### src/rtl/mips_multi2.sv
// Multicycle MIPS-subset core: ROM fetch, cache request/stall handshake, retire strobe.
// Optional slt/bne support is enabled by defining MIPS_MULTI2_SLT_EN.
module mips_multi2 #(
  parameter int unsigned PC_W   = 10,
  parameter int unsigned ADDR_W = 12,
  parameter int unsigned DATA_W = 32
) (
  input  logic              clk,
  input  logic              rst,
  output logic [PC_W-1:0]   imem_addr,
  input  logic [31:0]       imem_data,
  output logic [ADDR_W-1:0] mem_addr,
  output logic [DATA_W-1:0] mem_wdata,
  input  logic [DATA_W-1:0] mem_rdata,
  output logic              r_en,
  output logic              w_en,
  input  logic              stall,
  input  logic [4:0]        dbg_sel,
  output logic [DATA_W-1:0] dbg_reg,
  output logic              retire,
  output logic [2:0]        state
);

  typedef enum logic [2:0] {
    StFetch  = 3'd0,
    StIr     = 3'd1,
    StDecode = 3'd2,
    StExec   = 3'd3,
    StMem    = 3'd4,
    StWb     = 3'd5
  } state_e;

  state_e            state_q;
  logic [PC_W-1:0]   pc_q;
  logic [31:0]       ir_q;
  logic [DATA_W-1:0] a_q, b_q, imm_q, alu_q, mdr_q;
  logic [DATA_W-1:0] regs_q [32];

  logic [5:0] opcode, funct;
  logic [4:0] rs, rt, rd;
  logic       is_rtype, is_add, is_sub, is_slt, is_addi, is_lw, is_sw, is_beq, is_bne, is_j;
  logic       is_branch, branch_take, supported;
  logic [4:0]        wb_idx;
  logic [DATA_W-1:0] wb_val;

  assign opcode   = ir_q[31:26];
  assign rs       = ir_q[25:21];
  assign rt       = ir_q[20:16];
  assign rd       = ir_q[15:11];
  assign funct    = ir_q[5:0];

  assign is_rtype = (opcode == 6'b000000);
  assign is_add   = is_rtype && (funct == 6'b100000);
  assign is_sub   = is_rtype && (funct == 6'b100010);
  assign is_addi  = (opcode == 6'b001000);
  assign is_lw    = (opcode == 6'b100011);
  assign is_sw    = (opcode == 6'b101011);
  assign is_beq   = (opcode == 6'b000100);
  assign is_j     = (opcode == 6'b000010);

`ifdef MIPS_MULTI2_SLT_EN
  assign is_slt   = is_rtype && (funct == 6'b101010);
  assign is_bne   = (opcode == 6'b000101);
`else
  assign is_slt   = 1'b0;
  assign is_bne   = 1'b0;
`endif

  assign is_branch   = is_beq || is_bne;
  assign branch_take = is_beq ? (a_q == b_q) : (a_q != b_q);
  assign supported   = is_add || is_sub || is_slt || is_addi || is_lw || is_sw || is_branch;

  always_comb begin
    wb_idx = is_rtype ? rd : rt;
    wb_val = is_lw ? mdr_q : alu_q;
  end

  assign imem_addr = pc_q;
  assign mem_addr  = alu_q[ADDR_W-1:0];
  assign mem_wdata = b_q;
  // Requests decode straight from state so an async reset drops them at once.
  assign r_en      = (state_q == StMem) && is_lw;
  assign w_en      = (state_q == StMem) && is_sw;
  assign retire    = ((state_q == StDecode) && (is_j || !supported)) ||
                     ((state_q == StExec) && is_branch) ||
                     ((state_q == StMem) && is_sw && !stall) ||
                     (state_q == StWb);
  assign dbg_reg   = regs_q[dbg_sel];
  assign state     = state_q;

  always_ff @(posedge clk or posedge rst) begin
    if (rst) begin
      state_q <= StFetch;
      pc_q    <= '0;
      ir_q    <= '0;
      a_q     <= '0;
      b_q     <= '0;
      imm_q   <= '0;
      alu_q   <= '0;
      mdr_q   <= '0;
      for (int i = 0; i < 32; i++) regs_q[i] <= '0;
    end else begin
      unique case (state_q)
        StFetch: state_q <= StIr;
        StIr: begin
          ir_q    <= imem_data;
          pc_q    <= pc_q + PC_W'(1);
          state_q <= StDecode;
        end
        StDecode: begin
          a_q   <= regs_q[rs];
          b_q   <= regs_q[rt];
          imm_q <= DATA_W'($signed(ir_q[15:0]));
          if (is_j) begin
            pc_q    <= ir_q[PC_W-1:0];
            state_q <= StFetch;
          end else if (!supported) begin
            state_q <= StFetch;
          end else begin
            state_q <= StExec;
          end
        end
        StExec: begin
          if (is_add)                         alu_q <= a_q + b_q;
          else if (is_sub)                    alu_q <= a_q - b_q;
          else if (is_slt)                    alu_q <= ($signed(a_q) < $signed(b_q)) ?
                                                       DATA_W'(1) : '0;
          else if (is_addi || is_lw || is_sw) alu_q <= a_q + imm_q;
          if (is_branch) begin
            // pc_q already points past the branch.
            if (branch_take) pc_q <= pc_q + imm_q[PC_W-1:0];
            state_q <= StFetch;
          end else if (is_lw || is_sw) begin
            state_q <= StMem;
          end else begin
            state_q <= StWb;
          end
        end
        StMem: begin
          if (!stall) begin
            if (is_lw) begin
              mdr_q   <= mem_rdata;
              state_q <= StWb;
            end else begin
              state_q <= StFetch;
            end
          end
        end
        StWb: begin
          if (wb_idx != 5'd0) regs_q[wb_idx] <= wb_val;
          state_q <= StFetch;
        end
        default: state_q <= StFetch;
      endcase
    end
  end

endmodule

### config.mk
export PLATFORM = ihp-sg13g2
export DESIGN_NAME = mips_multi2
export DESIGN_NICKNAME = d
export VERILOG_FILES = /design/src/rtl/mips_multi2.sv
export SDC_FILE = /design/constraint.sdc
export NUM_CORES = 2
export LEC_CHECK = 0
export BUFFER_PORTS_ARGS = -buffer_cell sg13g2_buf_4
export CAP_MARGIN = 20
export CORE_ASPECT_RATIO = 1.4
export CORE_MARGIN = 24
export CORE_UTILIZATION = 45
export DETAILED_ROUTE_END_ITERATION = 16
export PLACE_DENSITY_LB_ADDON = 0.3
export SLEW_MARGIN = 10
export SYNTH_ARGS = -nofsm -noshare
export SYNTH_HDL_FRONTEND = slang
export SYNTH_SLANG_ARGS = --single-unit
export TNS_END_PERCENT = 10
### constraint.sdc
create_clock -name clk -period 64.4 [get_ports clk]
set_input_delay 6.44 -clock clk [delete_from_list [all_inputs] [get_ports clk]]
set_output_delay 6.44 -clock clk [all_outputs]
set_load 0.02 [all_outputs]
==> summary.md <==
| Metric | Value |
|---|---|
| Latest clock arrival within the worst-skew pair | `roughly 0.45 ns` |
| Predominant post-synthesis flop cell | `dfrbpq_1` |
| Total track usage | `approximately 12%` |
| Seq/Total Area, Yosys | `41.2%` |
| Failing checks | `max-fanout violations` |
| Hold Path Depth | `2` |
| Worst r2r path cells | `16` |
| Least-Margin Pin Slew | `approximately 0.82 ns` |
| Outcome | `complete, but fails checks` |
| Hold buffers post-CTS | `0` |
| GP Congestion | `0.550` |
| Detailed Place HPWL | `283,000 um` |
| Worst reg2reg path startpoint | `ir_q[28]$_DFFE_PP0P_` |
| Setup Skew | `0.0181 ns` |
| Worst vdd ir | `0.000723 V` |
| Post-synth top area cell | `dfrbpq_1` |
| YS warnings | `1` |
| Place WS | `between 40 and 50 ns` |
| Antenna violation net count after detailed routing | `0` |
| Worst setup SP type | `primary input` |
| Root Driver | `buf_16` |
| Syn Inst Count | `~8,000` |
| Setup-failing EPs final | `0` |
| Vias | `~60,000` |
| Post-CTS setup buffers | `0` |
| Final core occ | `47.0%` |
| Worst min-delay path startpoint | `alu_q[16]$_DFFE_PP0P_` |
| Cell family contributing the most delay on the critical path | `buffers and inverters` |
| Filler cell count | `17,286` |
| Syn nets | `7,944` |
| Max-fanout violation count | `1` |
| Initial Util | `45.2%` |
| Tap cells | `0` |
| Height of the die | `~700 um` |
| Critical path class | `in2out` |
| Synth top area share | `around 40%` |
| Worst path cell trace | `buf_4 -> buf_1 -> buf_1 -> buf_1 -> buf_1 -> buf_1 -> buf_1 -> buf_1 -> buf_1 -> mux4_1 -> mux2_1 -> a21o_1 -> mux2_1 -> buf_4` |
| Initial antenna violation count | `1` |
| CTS Buffer Depth | `4` |
| Metal2 Wirelength | `~180,000 um` |
| Slew Limit Fails | `0` |
| Synth Cell Area | `around 140,000 sq um` |
| I/O Pins | `roughly 160` |
| Total congestion overflow | `0` |
| Sequential cell area | `57,900 sq um` |
| CTS Buf Count | `between 150 and 200` |
| Avg Vias per Cell | `roughly 8.3` |
| Final Cycle Share | `around 25%` |
| RSZ-0062 raised after global routing | `false` |
| Hold Crit Class | `reg2reg` |
| Leading cell types by total area after synthesis | `dfrbpq_1, mux4_1, buf_1` |
| WL/cell | `48.2 um` |
| Layout cell share with drive strength beyond 1 | `5.28%` |
| Most instantiated library cell after synthesis | `buf_1` |
| Wire length on Metal4 | `approximately 27,000 um` |
| FP Rows | `around 170` |
| WP data arrival | `9.56 ns` |
| Worst r2r dst | `regs_q[275]$_DFFE_PP0P_` |
| Worst setup margin | `48.40 ns` |
| Grt Metal4 use | `0.973%` |
| Largest net degree at the start of global routing | `17` |
| Synth cell count leaders | `buf_1, dfrbpq_1, mux4_1` |
| Seq cells post-synth | `around 1,200` |
| WL Metal3 | `~160,000 um` |
| Final hold vios | `0` |
| Synth unique cells | `39` |
| TNS Setup | `0 ns` |
| Non-Filler Instances | `7,475` |
| Clock-pin slew on the worst setup and hold paths | `0.02 ns` |
| Max-cap violation count | `0` |
| Crit. End Element | `output pin` |
| Slowest stage delay, CP | `0.33 ns` |
| First-pass GRT wire length | `511,000 um` |
| Crit path time final | `16.01 ns` |
| Peak Freq | `about 62 MHz` |
| Mapped Avg Cell Area | `17.9 sq um` |
| CP bufs+invs | `10` |
| PwrDens | `roughly 23 nW/um^2` |
| Worst Hold Path EP | `alu_q[16]$_DFFE_PP0P_` |
| WP data required | `57.96 ns` |
| Metal2 usage | `30.1%` |
| DRC | `0` |
| Post-CTS resize count | `0` |
| IO Port Bufs | `163` |
| Most frequent CP cell | `buf_1` |
| Core ar. | `311,000 sq um` |
| Worst slew margin | `about two thirds` |
| Die X | `520 um` |
| Reg2reg setup slack | `60.27 ns` |
| Drt total wl | `360,000 um` |
| Drt first-iter violations | `5,377` |
| CTS tree | `done` |
| Layout Nets | `approximately 7,500` |
| Inst Count DP | `7,264` |
| Max H-tree Level | `5` |
| Initial DRT Pass Iterations | `5` |
| Number of global-route vias before repair | `58,473` |
| Multi-input gate area | `~67,000 sq um` |
| Slowest cell on the critical path | `buf_1` |
| CTS Sinks | `between 1,000 and 1,500` |
| Area delta synth->final | `3.86%` |
| Worst Path Max Fanout | `8` |
| Die area | `around 370,000 sq um` |
| Lkg Pwr | `11,200 nW` |
| Grt Metal3 use | `about a fifth` |
| GRT Max-Usage Layer | `Metal2` |
## cells in the final DEF (no fill, tap or decap), types with 24 or more instances in the layout
cell type,n
a22oi_1,88
xnor2_1,64
and2_1,34
a221oi_1,74
o21ai_1,650
nor2_1,764
mux4_1,815
nand2_1,618
a21oi_1,787
dfrbpq_1,1181
nor2b_1,120
buf_16,209
or2_1,24
nand2b_1,78
buf_4,163
buf_1,1112
nand4_1,27
inv_1,122
mux2_1,254
a21o_1,42
nor3_1,83
nand3_1,55
## per-layer routing
metal	part of all wire, %	vias to the layer above
Metal2	49	30662
Metal5	0.13	-
Metal1	-	28042
Metal4	7.4	52
Metal3	43	2914
## report_power, final
group,switching [mW],internal [mW]
clock network,0.241,0.473
logic,0.563,0.682
registers,0.171,1.28
total,0.975,2.44
## worst max path at each step
stage	startpoint	endpoint	slack, ns	depth (start not counted)
after global placement	dbg_sel[2]	dbg_reg[24]	48.45	14
after CTS	dbg_sel[2]	dbg_reg[24]	48.34	14
after floorplan	rst	a_q[0]$_DFFE_PP0P_	37.99	1
final	dbg_sel[2]	dbg_reg[24]	48.40	14
after global routing	dbg_sel[2]	dbg_reg[24]	48.15	14
after detailed placement	dbg_sel[2]	dbg_reg[24]	48.34	14
## worst register-to-register path: cells and delay by family (launching register included)
kind / cells / stage delay [ns]
AOI/OAI and AO/OA: 2 / 0.16
and+or+nand+nor: 7 / 1.90
DFF: 1 / 0.20
buffers and inverters: 7 / 1.73
## logic make-up after synthesis
family,Yosys count,synth area share (%)
compound gates,1647,11.2
xor+xnor,82,0.847
buf+inv,2008,10.8
flops,1181,41.2
mux,1069,25.4
simple gates,1885,10.6
## sequential cells by signal (all words and copies together) (netlist names)
register,cells
alu_q,32
a_q,32
mdr_q,32
ir_q,32
mem_wdata,32
state,3
imm_q,16
imem_addr,10
regs_q,992
## metrics by stage
step / hold WS (ns) / power, mW / instance area, sq um
after floorplan: 0.260 / 2.50 / 141000
after global placement: 0.272 / 2.67 / 136000
after detailed placement: 0.275 / 2.69 / 136000
after CTS: 0.282 / 3.40 / 146000
after global routing: 0.296 / 3.53 / 146000
final: 0.278 / 3.42 / 146000
## layout make-up
type | count | area share, %
inverter | 125 | 0.470
clock buffer | 210 | 6.51
antenna | 1 | 0.00373
multi-input combinational | 4683 | 46.2
sequential | 1181 | 39.6
timing repair buffer | 1275 | 7.15
(Power assumes the default switching activity.)
